==> src/rtl/mux_pkg.sv <==
// rtl/mux_pkg.sv - shared types, defaults and helpers for round-robin stream muxes
//
// Contents:
//   clog2_min1(n) : index width for n items, never below 1 bit
//   DEF_N, DEF_W  : default channel count and data width
//   arb_state_t   : ARB (free round-robin) / LOCK (held on one channel mid-packet)
package mux_pkg;

    localparam int DEF_N = 4;
    localparam int DEF_W = 8;

    typedef enum logic {
        ARB  = 1'b0,
        LOCK = 1'b1
    } arb_state_t;

    function automatic int clog2_min1(input int n);
        return (n > 1) ? $clog2(n) : 1;
    endfunction

endpackage

==> src/rtl/rr_arbiter.sv <==
// rtl/rr_arbiter.sv - combinational round-robin arbiter with rotating start pointer
//
// Parameters:
//   N       : number of requesters (>= 1)
// Ports:
//   req     : input  [N-1:0]     request per requester
//   ptr     : input  [SEL_W-1:0] highest-priority index, must be < N
//   gnt_vld : output             some requester is granted
//   gnt_idx : output [SEL_W-1:0] index of first set req at or after ptr, modulo N
import mux_pkg::*;

module rr_arbiter #(
    parameter int N     = DEF_N,
    parameter int SEL_W = clog2_min1(N)
) (
    input  logic [N-1:0]     req,
    input  logic [SEL_W-1:0] ptr,
    output logic             gnt_vld,
    output logic [SEL_W-1:0] gnt_idx
);

    function automatic int wrap_idx(input int p, input int k);
        int s;
        s = p + k;
        if (s >= N) s = s - N;
        return s;
    endfunction

    // Scan from the farthest position back to ptr so the last hit written
    // is the closest one to ptr, which is the winner.
    always_comb begin
        gnt_vld = 1'b0;
        gnt_idx = '0;
        for (int k = N - 1; k >= 0; k--) begin
            if (req[wrap_idx(int'(ptr), k)]) begin
                gnt_vld = 1'b1;
                gnt_idx = SEL_W'(wrap_idx(int'(ptr), k));
            end
        end
    end

endmodule

==> src/rtl/mux_rr_stream.sv <==
// rtl/mux_rr_stream.sv - N-to-1 round-robin stream multiplexer with registered output
//
// Optional feature macro: MUX_RR_PKT_LOCK_EN (adds in_last/out_last and packet locking)
//
// Parameters:
//   N : number of input channels (>= 1)
//   W : data width per channel
// Ports:
//   clk       : input                clock, rising edge
//   rst       : input                asynchronous reset, active high
//   in_data   : input  [N*W-1:0]     channel i at [i*W +: W]
//   in_valid  : input  [N-1:0]       per-channel valid
//   in_ready  : output [N-1:0]       per-channel accept, one-hot or zero
//   in_last   : input  [N-1:0]       (macro only) last word of a packet
//   out_data  : output [W-1:0]       registered selected data
//   out_valid : output               out_data holds an untaken word
//   out_ready : input                consumer accepts out_data
//   out_sel   : output [SEL_W-1:0]   channel that supplied out_data
//   out_last  : output               (macro only) registered in_last of that word
import mux_pkg::*;

module mux_rr_stream #(
    parameter int N = DEF_N,
    parameter int W = DEF_W,
    localparam int SEL_W = clog2_min1(N)
) (
    input  logic             clk,
    input  logic             rst,
    input  logic [N*W-1:0]   in_data,
    input  logic [N-1:0]     in_valid,
    output logic [N-1:0]     in_ready,
`ifdef MUX_RR_PKT_LOCK_EN
    input  logic [N-1:0]     in_last,
    output logic             out_last,
`endif
    output logic [W-1:0]     out_data,
    output logic             out_valid,
    input  logic             out_ready,
    output logic [SEL_W-1:0] out_sel
);

    logic [SEL_W-1:0] ptr;
    logic [SEL_W-1:0] ptr_next;
    logic [N-1:0]     req;
    logic             gnt_vld;
    logic [SEL_W-1:0] gnt_idx;
    logic             load;
    logic             xfer;

    // Output register can take a word when empty or being drained this cycle.
    assign load = !out_valid || out_ready;
    assign xfer = load && gnt_vld && !rst;

`ifdef MUX_RR_PKT_LOCK_EN
    arb_state_t       state;
    logic [SEL_W-1:0] lock_ch;
    logic             gnt_last;

    // While locked, only the owning channel may request.
    always_comb begin
        req = in_valid;
        if (state == LOCK) begin
            req          = '0;
            req[lock_ch] = in_valid[lock_ch];
        end
    end

    assign gnt_last = in_last[gnt_idx];
`else
    assign req = in_valid;
`endif

    rr_arbiter #(
        .N     (N),
        .SEL_W (SEL_W)
    ) u_arb (
        .req     (req),
        .ptr     (ptr),
        .gnt_vld (gnt_vld),
        .gnt_idx (gnt_idx)
    );

    always_comb begin
        in_ready = '0;
        if (xfer) in_ready[gnt_idx] = 1'b1;
    end

    assign ptr_next = (int'(gnt_idx) == N - 1) ? '0 : SEL_W'(int'(gnt_idx) + 1);

    always_ff @(posedge clk or posedge rst) begin
        if (rst) begin
            out_data  <= '0;
            out_sel   <= '0;
            out_valid <= 1'b0;
            ptr       <= '0;
`ifdef MUX_RR_PKT_LOCK_EN
            out_last  <= 1'b0;
            state     <= ARB;
            lock_ch   <= '0;
`endif
        end else if (load) begin
            if (gnt_vld) begin
                out_data  <= in_data[int'(gnt_idx)*W +: W];
                out_sel   <= gnt_idx;
                out_valid <= 1'b1;
`ifdef MUX_RR_PKT_LOCK_EN
                out_last  <= gnt_last;
                // Pointer moves on packet boundaries only, so a packet's
                // words are never interleaved with other channels.
                if (gnt_last) begin
                    ptr   <= ptr_next;
                    state <= ARB;
                end else begin
                    state   <= LOCK;
                    lock_ch <= gnt_idx;
                end
`else
                ptr       <= ptr_next;
`endif
            end else begin
                out_valid <= 1'b0;
            end
        end
    end

endmodule

==> config.mk <==
export PLATFORM = asap7
export DESIGN_NAME = mux_rr_stream
export DESIGN_NICKNAME = d
export VERILOG_FILES = /design/src/rtl/mux_pkg.sv /design/src/rtl/rr_arbiter.sv /design/src/rtl/mux_rr_stream.sv
export SDC_FILE = /design/constraint.sdc
export NUM_CORES = 1
export LEC_CHECK = 0
export ABC_AREA = 1
export BUFFER_PORTS_ARGS = -buffer_cell BUFx4_ASAP7_75t_R
export CORE_MARGIN = 1.2
export CORE_UTILIZATION = 47
export CORNER = BC
export CTS_CLUSTER_DIAMETER = 15
export CTS_CLUSTER_SIZE = 40
export DETAILED_ROUTE_END_ITERATION = 8
export PLACE_DENSITY = 0.8
export SYNTH_ARGS = -nofsm -noshare
export SYNTH_HDL_FRONTEND = slang
export SYNTH_SLANG_ARGS = --single-unit
==> constraint.sdc <==
# times in ps, capacitances in fF
create_clock -name clk -period 270 [get_ports clk]
set_input_delay 54 -clock clk [delete_from_list [all_inputs] [get_ports clk]]
set_output_delay 54 -clock clk [all_outputs]
set_load 10 [all_outputs]
==> results.txt, run 1 <==
- After routing, the total negative slack on setup checks comes to -140 ps.
* Final core utilization: 74.6%
- Diodes inserted: 0
- The slowest stage of the critical path belongs to the cell DFFASRHQNx1.
* Avg Vias per Cell: about 5.8
* Placed Instances: 307
- On the critical path the largest part of the delay comes from simple AND/OR/NAND/NOR gates.
- Outcome: finished, violations left
* Count of cells along the worst register-to-register path: 12
- For this run, design rule violations remaining after detail routing come to 0.
* Count of standard-cell rows: 24
- Clock tree sinks: 13
- After detailed routing, the average wire length per cell comes to between 1.5 and 2 um.
* I/O pin cnt: 54
* Number of buffers added by the clock tree synthesis step: 3
- Net count, final: 313
* Worst hold-check path type: in2reg
- Counting buffers and inverters, the worst setup path is 12 cells deep.
- Min Clock Period, post-route: approximately 310 ps
- Iteration-0 DRC count of the detailed router: 14
* Starting Density: 49.5%
* Worst path required time: 216 ps
- The worst hold path begins at in_data[0].
* Clock Tree Buf Depth: 2
- The first detailed-routing pass ran for 2 iterations.
* Clock transition time at the flip-flop clock pins of the worst setup and hold paths: 19 ps
- Post-Layout Cell Count: 321
* Kind of critical path: reg2out
* Most common cell after layout, fill and taps aside: BUFx4
* End of the worst register-to-register path: out_data[2]
* Die Height: 9.13 um
- Of all nets on the critical path, the largest fanout is 6.
- Netlist area before placement: around 21 sq um
- TritonCTS built the clock tree.
- RSZ-0062 raised after global routing: true
- Vias: 1,872
* Static power due to leakage: 18.9 nW
* Remaining global-route overflow: 0
- Setup slack after layout: -36.7 ps
- The critical path goes through INVx2, NAND2x2, AOI21x1, NOR2x1, INVx1, AOI21x1, NAND2x2, NAND2x2, NAND2x1, INVx1, AND3x4, BUFx6f.
- For the worst-skew pair, the clock arrives at the later sink with an insertion delay of 31 ps.
- The tree is rooted in a BUFx2.
- Syn-to-layout area delta: 50.8%
- In this run the horizontal extent of the chip is 9.13 um.
* Headroom to the max-slew limit: between 70% and 80%
- Together, buffers and inverters on the worst path number 4.
- Routability-driven placement finished with a final weighted congestion of 0.489.
- Worst stage delay on the critical path: ~53 ps
- Final wirelength: just under 500 um
* Port bufs: 53
- Max_cap viols: 0
- Entering global routing, the biggest net connects 17 pins.
- Via count of the first global-routing pass: 1,844
- The worst register-to-register path begins at ptr[0].
- Commonest non-fill, non-tap cells in the layout: BUFx4, BUFx3, AOI21x1
* Fillcell total: 217
- Counting flops with an async set or reset pin after synthesis yields a share of 100%.
* Mapped Cells: 174
- Timing analysis after detailed placement gives a worst setup slack of -13.1 ps.
- Core Footprint: 43.0 sq um
* Reg-to-reg slack, setup: 9 ps
- Data arrives at the worst endpoint at 253 ps.
- Static timing analysis puts the maximum clock frequency at roughly 3.3 GHz.
- The critical path starts at ptr[0].
* Number of synthesized register bits: 13
- STA classifies the critical path endpoint as an output port.
- Syn avg cell area: 0.122 sq um
- Summing the sequential cell areas from Yosys gives 23.2% of the chip area.
* Final clock skew: 2.00 ps
- The placed instances occupy a cell area of ~30 sq um.
* Wire length of the first global-routing pass: just over 800 um
- Counting stages on the worst path, the most repeated cell is NAND2x2.
- Setup violators final: 4
- Once layout is done, the placed cells without fillers occupy 32.1 sq um.
- Count of hold buffers inserted by post-cts repair: 0
- VDD sags by at most 10.7 mV.
- The completed layout was analyzed and its total power is 1.43 mW.
- Across the whole layout, storage elements account for 4.93 sq um.
- For this run, the total global-route usage over all layers was measured as 7.35%.
* Synth cell types: 24
* Final Slew Violations: 0
- Detailed placer's ending HPWL: approximately 390 um
- Predominant post-synthesis flop cell: DFFASRHQNx1
* Combined area of the multi-input logic cells: ~14 sq um
- Timing endpoint of the critical path: in_ready[2]
- Critical Path Start Type: flip-flop
- The final critical path takes up 114% of the cycle.
- Slew @ Worst Pin: 78.8 ps
* Failing checks: setup timing
- H-Tree Level Count: 1
- Worst-case hold slack: a little over 40 ps
- Full die area: about 83 sq um
- Dividing total power by cell area gives a power density of 44,400 nW/um^2.
- Fraction of final layout cells with drive strength greater than 1: a little over two fifths
- Once detail routing completed, the nets flagged for antenna violations numbered 0.
- Count of endpoints failing hold in the final timing report: 0
- Ys Warns: 1
[flip-flops by register name (all words and copies together) (netlist names)]
signal and count:
out_sel 2, out_data 8, out_valid 1, ptr 2
[per-layer routing]
layer,vias up,GRT usage [%],share of wire [%],wire (um)
M7,-,0,0,0
M6,0,0,0,0
M5,0,4.10,7.9,39
M4,44,1.95,8.5,42
M3,119,13.8,48,236
M2,959,16.0,36,177
M1,750,-,-,-
[power by group]
part,leakage [nW],switching [mW],internal [mW]
clock network,0.174,0.0253,0.0197
registers,1.53,0.0213,0.126
logic,17.2,0.719,0.515
total,18.9,0.766,0.662
[how the worst min path moves through the flow]
stage                   to  slack [ps]  depth (start not counted)
6_report       out_data[0]          40                          3
5_1_grt        out_data[0]          40                          3
4_1_cts        out_data[0]          41                          3
3_5_place_dp    out_sel[0]          49                          2
3_3_place_gp    out_sel[0]          48                          2
2_1_floorplan  out_data[0]          48                          2
[layout make-up]
cell class / count / area share [%]
clock buffer: 4 / 0.908
inverter: 26 / 3.63
multi-input combinational: 124 / 45.1
sequential: 13 / 15.3
tap: 48 / 4.36
tie: 13 / 1.77
timing repair buffer: 93 / 28.9
[Yosys cell counts (2+ instances only)]
| master | n | area, sq um |
|---|---|---|
| BUFx6f | 3 | 0.437 |
| INVx1 | 24 | 1.05 |
| BUFx2 | 4 | 0.292 |
| NOR2x1 | 14 | 1.22 |
| BUFx12f | 2 | 0.525 |
| DFFASRHQNx1 | 13 | 4.93 |
| AND2x2 | 6 | 0.525 |
| AOI21x1 | 28 | 3.27 |
| OAI21x1 | 21 | 2.45 |
| AND3x1 | 5 | 0.437 |
| NAND2x2 | 4 | 0.583 |
| AO21x1 | 4 | 0.350 |
| NAND3x1 | 12 | 1.92 |
| NAND2x1 | 21 | 1.84 |
| INVx2 | 2 | 0.117 |
| AND4x1 | 3 | 0.306 |
[cell families after synthesis]
| group | after synthesis | synth area share, % |
|---|---|---|
| flip-flops | 13 | 23.2 |
| XOR/XNOR | 2 | 1.58 |
| other | 1 | 0.205 |
| AO/OA/AOI/OAI | 55 | 29.8 |
| buffers and inverters | 36 | 11.9 |
| AND/OR/NAND/NOR | 67 | 33.4 |
[what timing repair did]
item	in CTS	in global routing
setup endpoints to repair	4	7
cloned	1	0
pin swaps	5	9
setup buffers	3	7
gates resized for setup	12	1
[worst min-delay path, stage by stage]
cell     delay, ps
BUFx4           16
AOI21x1          8
AOI21x1          7
Power figures use the tool's default switching activity.
==> inputs of run 2 (changes only) <==
ABC_AREA = not set   (was 1)
CORE_UTILIZATION = 44   (was 47)
==> results.txt, run 2 <==
- H-Tree Level Count: 1
* Final Slew Violations: 0
* Most common cell after layout, fill and taps aside: BUFx4
* Max_cap viols: 0
* Antenna Nets Post-Route: 0
* Ys Warns: 1
* Synth cell types: 23
- The synthesized design spends more area on one cell type than any other, namely DFFASRHQNx1.
* Largest net degree at the start of global routing: 17
* Remaining global-route overflow: 0
- Core Footprint: roughly 34 sq um
* Syn avg cell area: 0.129 sq um
- For the pin with the worst max-slew slack, the measured transition is 76.2 ps.
- Clock tree from TritonCTS: done
* Static power due to leakage: about 12 nW
- The die covers 70.3 sq um.
* Worst-case hold slack: 45.0 ps
- The run finished with clean final reports.
- Clock tree sinks: 13
- Clock latency of the later-clocked register in the worst-skew pair: 30 ps
- Clock-pin slew was measured on the worst setup and hold paths at 16 ps.
- PnR Total Power: between 500 and 600 uW
- Count of standard-cell rows: 21
* Min Clock Period, post-route: 259 ps
- Top achievable clock speed: 3.86 GHz
- Fraction of registers with async set or reset after synthesis: 100%
- Die Height: 8.39 um
- Routability-driven placement finished with a final weighted congestion of 0.506.
- Portion of total power attributed to sequential cells: 22.3%
* Commonest non-fill, non-tap cells in the layout: BUFx4, OA211x2, INVx1
* Wire length of the first global-routing pass: approximately 640 um
- I/O pin cnt: 54
- Port bufs: 53
* Relative contribution of combinational cells to total power: 70.7%
- In the global route stage, overall resource usage came out at between 7 and 8%.
- After synthesis the cells add up to 15.8 sq um.
- Largest registers in the final layout: out_data: 8 flops, out_sel: 2 flops, ptr: 2 flops
- In this run the post-CTS setup repair buffer count came out at 0.
- Net count, final: 231
* Setup Total Neg Slack: 0 ps
- After detailed routing, the average wire length per cell comes to 1.75 um.
* Critical Path Start Type: flip-flop
- In the synthesized netlist, the number of instances is between 100 and 150.
- The most used flip-flop cell after synthesis is DFFASRHQNx1.
* Number of buffers added by the clock tree synthesis step: 3
- Capturing element type of the critical path: output port
* Cell family with the largest share of critical-path delay: flip-flops
- CTS resizes: 0
* Headroom to the max-slew limit: 76.2%
- The die is about 8.4 um wide.
* RSZ-0062 raised after global routing: false
* Iteration-0 DRC count of the detailed router: 37
* Sequential-to-total area share from yosys stat: 31.3%
- In this run the deepest clock path goes through 2 buffers.
* Cell breakdown of the critical path: AOI221x1, OA21x2, OR4x1, INVx1, BUFx4
- The post-route netlist has 58.1% of its cells at a drive strength greater than 1.
* Worst stage delay on the critical path: 61 ps
- The worst-case IR drop observed on VDD is approximately 5.9 mV.
* Count of endpoints failing hold in the final timing report: 0
* Final wirelength: 407 um
- The first detailed-routing pass took 2 iterations.
* Crit-path slowest cell: DFFASRHQNx1
* Avg Vias per Cell: around 6.6
- For the final database, setup skew stands at 1.73 ps.
* Largest driver fanout on the critical path: 7
* Via count of the first global-routing pass: 1,433
- Together, buffers and inverters on the worst path number 2.
- Setup violations remaining at the end of the flow were counted as 0.
- Of the total power, the clock network draws 7.0%.
- Compared with the post-synthesis result, the final layout area differs by 46.5%.
* Largest cells by area after synthesis: DFFASRHQNx1, OA211x2, AO221x1
- In this run, post-CTS hold repair placed 0 buffers.
- The min-delay analysis places its worst path in the category in2async.
- Max FFs per register: 8
- The commonest cells after synthesis are OA211x2, INVx1, AO21x1, DFFASRHQNx1, AO221x1.
- For the worst setup path, the data arrival time is roughly 210 ps.
- In this run, synthesis produced a sequential element count of 13.
- The critical path is of the reg2out type.
* Detailed placer's ending HPWL: between 300 and 400 um
- The repair_antennas step left the layout with diodes totalling 0.
- Final period utilization: 96.1%
- OA211x2 is the most common cell in the netlist.
- Worst path required time: 216 ps
- Reg with most FFs: out_data
- DRC violations left: 0
* Power density over the cells: between 20,000 and 30,000 nW/um^2
* Internal: 326 uW
* Switching power as a share of total power: 45.5%
- Top-area cell type share of the netlist area: 31.3%
- Once the floorplan was initialized, standard cells occupied 46.8% of the core.
- In this run the power spent charging and discharging nets is 272 uW.
- The routed layout has 1,532 vias.
- Root buffer selected by CTS: BUFx2
-- run 2: cells by family (layout without fill, tap and decap cells) --
group                  count (synthesis)  after routing  synth area share, %
AND/OR/NAND/NOR                       12             12                 6.75
XOR/XNOR                               1              1                 1.02
buffers and inverters                 29             86                 11.7
AO/OA/AOI/OAI                         66             66                 49.0
flip-flops                            13             13                 31.3
other                                  1             13                0.278
-- run 2: stage by stage --
| stage | std cells | area [sq um] | util [%] | worst slack (ps) |
|---|---|---|---|---|
| after detailed placement | 226 | 22.5 | 66.9 | 16.7 |
| after CTS | 230 | 22.8 | 67.8 | 5.08 |
| after global placement | 226 | 22.5 | 66.9 | 19.2 |
| after floorplan | 134 | 16.3 | - | 13.0 |
| after global routing | 233 | 23.1 | 68.6 | 4.41 |
| final | 233 | 23.1 | 68.6 | 10.6 |
-- run 2: worst reg2reg max path: stages, from the launching register on --
cell and delay (ps):
DFFASRHQNx1 57, BUFx3 21, OAI21x1 7, AO221x2 38
OA211x2 35, OA211x2 22, AO221x1 22
-- run 2: power by group through the flow --
stage,registers [mW],logic (mW),clock network [mW]
2_1_floorplan,0.126,0.335,0
3_3_place_gp,0.137,0.403,0
3_5_place_dp,0.138,0.408,0
4_1_cts,0.136,0.409,0.0424
5_1_grt,0.135,0.439,0.0446
6_report,0.133,0.423,0.0421
-- run 2: path summary, 6_finish.rpt --
check / from / to / cells past startpoint / slack, ps
min reg2reg: out_sel[0] / out_sel[0] / 2 / 48
min: rst / out_valid / 3 / 45
min in group clk: out_ready / out_valid / 3 / 45
max in group asynchronous: rst / out_data[6] / 3 / 211
max: ptr[0] / in_ready[2] / 5 / 11
max reg2reg: ptr[1] / out_data[3] / 6 / 63
-- run 2: layout make-up --
| class | count | area, sq um |
|---|---|---|
| well taps | 42 | 1.22 |
| clock buffers | 4 | 0.292 |
| repair buffers | 63 | 6.28 |
| fillers | 198 | 10.6 |
| multi-input cells | 79 | 8.95 |
| tie cells | 13 | 0.569 |
| inverters | 19 | 0.846 |
| flip-flops and latches | 13 | 4.93 |
-- run 2: per-layer routing --
layer	vias up	GRT usage [%]	routed length, um	part of all wire, %
M1	588	-	-	-
M2	803	15.6	152	37
M3	116	14.0	179	44
M4	25	1.97	45	11
M5	0	3.73	29	7.1
M6	0	0	0	0
M7	-	0	0	0
==> inputs of run 3 (changes only) <==
CELL_PAD_IN_SITES_DETAIL_PLACEMENT = 0   (was not set)
CELL_PAD_IN_SITES_GLOBAL_PLACEMENT = 1   (was not set)
CORE_UTILIZATION = 33   (was 44)
MAX_ROUTING_LAYER = M5   (was not set)
==> results.txt, run 3 (synthesis gave the netlist of run 2 again) <==
* Outcome: finished clean
- Clock transition time at the flip-flop clock pins of the worst setup and hold paths: around 17 ps
- In this run the worst hold path is classified as in2reg.
- The register with the most flip-flops in the layout has 8 of them.
- For this run, the slowest stage of the critical path takes 62 ps.
- Clock skew on the completed layout was measured at between 1.5 and 2 ps.
- Critical Path Start Type: flip-flop
- Final Slew Violations: 0
* Clock tree sinks: 13
* Die X-Extent: about 9.3 um
- Setup violations remaining at the end of the flow were counted as 0.
- Starting Density: about a third
* I/O pin cnt: 54
- Number of buffers added by the clock tree synthesis step: 3
* Setup crit start: ptr[0]
* Largest driver fanout on the critical path: 7
- The tree is rooted in a BUFx2.
- Via count of the first global-routing pass: 1,422
- In this run, the number of DRC markers left after iteration 0 of detailed routing was 30.
* Clock Tree Buf Depth: 2
- Power density over the cells: 25,500 nW/um^2
- The detailed router put a total of ~180 um of wire on M2.
- Dividing the detail-routed via count by the number of cells gives 6.37.
- In this run the power spent charging and discharging nets is around 270 uW.
- The library cell used most frequently in the layout, excluding fill and tap cells, is BUFx4.
- Setup repair after global routing left no endpoint under its margin.
* Data arrival time at the worst-slack endpoint: 210 ps
- The number of antenna diodes in the final layout is 0.
- The count of final hold-check violations was 0.
* Sum of M3 wire segment lengths after detailed routing: around 190 um
- Before CTS, the worst setup slack after placement is 16.2 ps.
- Launch instance of the worst min-delay path: out_ready
- Setup slack after layout: 6.05 ps
* Clock power frac: 7.2%
- Net switching is 46.2% of the power.
- Kind of critical path: reg2out
* PnR Total Power: 587 uW
* Static power due to leakage: 12.0 nW
- Syn-to-layout area delta: 46.3%
- The largest individual stage delay along the critical path comes from the cell DFFASRHQNx1.
- Entering global routing, the biggest net connects 17 pins.
- The congestion estimate from routability-driven global placement came to 0.569.
* Clock latency of the later-clocked register in the worst-skew pair: 30 ps
- The worst path uses 97.8% of the clock period.
- Top achievable clock speed: around 3.8 GHz
- Fraction of final layout cells with drive strength greater than 1: 57.4%
- H-Tree Level Count: 1
* Final wirelength: ~420 um
- Full die area: 86.7 sq um
- Count of hold buffers inserted by post-cts repair: 0
- Portion of total power attributed to sequential cells: 23.1%
- Clock tree from TritonCTS: done
- After filler insertion, the fill cell instance count of the layout stands at 266.
- Min Clock Period, post-route: approximately 260 ps
* Vias: 1,516
* Worst path required time: 216 ps
* Cell family with the largest share of critical-path delay: flip-flops
- In this run, the combinational gates consume 69.7% of the power.
- Cell breakdown of the critical path: AO21x1, NAND2x1, OAI21x1, OR4x1, INVx1, BUFx4
* Setup Total Neg Slack: 0 ps
- Reg2Reg Launch Point: ptr[1]
- Summed over all nets, the half-perimeter wirelength after detailed placement is 356 um.
- For this run, the post-layout net count is 228.
- Remaining global-route overflow: 0
- Worst-case hold slack: ~45 ps
* Max_cap viols: 0
- The number of buffers and inverters on the critical path is 2.
- Reg with most FFs: out_data
* Largest registers in the final layout: out_data: 8 flops, out_sel: 2 flops, ptr: 2 flops
- M4 routed wirelength: 31 um
* Final core utilization: 49.8%
* Total global-route track usage: 7.56%
- In the layout the commonest cells are BUFx4, OA211x2, INVx1.
- For the pin with the worst max-slew slack, the measured transition is slightly below 80 ps.
- The internal portion of the total power is 316 uW.
- The first global-routing pass estimated 661 um of wire.
* Post-CTS setup repair buffer count: 0
- Port bufs: 53
* DR pass1 iterations: 3
- Headroom to the max-slew limit: 75.9%
* Worst supply voltage drop on vdd: 4.01 mV
- Die Height: between 9 and 10 um
- The total area inside the core boundary comes to 46.3 sq um.
* Antenna Nets Post-Route: 0
- Mean routed wirelength per cell: around 1.8 um
- Row generation in the floorplan step produced 25 rows.
* Capturing element type of the critical path: output port
* CTS resizes: 0
- After detailed routing, the number of remaining DRC violations is 0.
-- run 3: cell types whose count changed in the layout (fill, tap and decap cells not counted) --
cell	previous run	this run
BUFx3	10	7
-- run 3: final cells by class --
type                            instances  area, sq um  share of cell area (%)
Sequential cell                        13         4.93                    21.4
Inverter                               19        0.846                    3.67
Tap cell                               50         1.46                    6.32
Multi-Input combinational cell         79         8.95                    38.8
Clock buffer                            4        0.292                    1.26
Tie cell                               13        0.569                    2.47
Timing Repair Buffer                   60         6.02                    26.1
-- run 3: final timing paths --
path | to | slack [ps] | depth (start not counted)
max | in_ready[2] | 6 | 6
min | out_valid | 45 | 3
max reg2reg | out_data[7] | 65 | 5
min reg2reg | out_sel[1] | 48 | 2
max in group asynchronous | out_sel[1] | 211 | 3
min in group asynchronous | out_data[2] | 45 | 3
-- run 3: power by group through the flow --
| stage | Sequential (mW) | Clock (mW) | Combinational (mW) |
|---|---|---|---|
| 6_report | 0.136 | 0.0423 | 0.409 |
| 2_1_floorplan | 0.126 | 0 | 0.335 |
| 5_1_grt | 0.137 | 0.0450 | 0.424 |
| 4_1_cts | 0.136 | 0.0424 | 0.411 |
| 3_5_place_dp | 0.138 | 0 | 0.410 |
| 3_3_place_gp | 0.137 | 0 | 0.407 |
-- run 3: metal layers --
metal / GRT usage (%) / part of all wire, %
M2: 13.3 / 42
M3: 10.8 / 44
M4: 1.54 / 7.3
M5: 2.72 / 5.7
M6: - / 0
M7: - / 0
-- run 3: stage by stage --
step | cell area, sq um | instances
after global routing | 23.1 | 238
after detailed placement | 22.8 | 234
after global placement | 22.8 | 234
final | 23.1 | 238
after floorplan | 16.3 | 134
after CTS | 23.1 | 238
-- run 3: worst min-delay path: cells and delay by family --
| family | cells | cell delay (ps) |
|---|---|---|
| buffers and inverters | 2 | 21 |
| AO/OA/AOI/OAI | 1 | 13 |
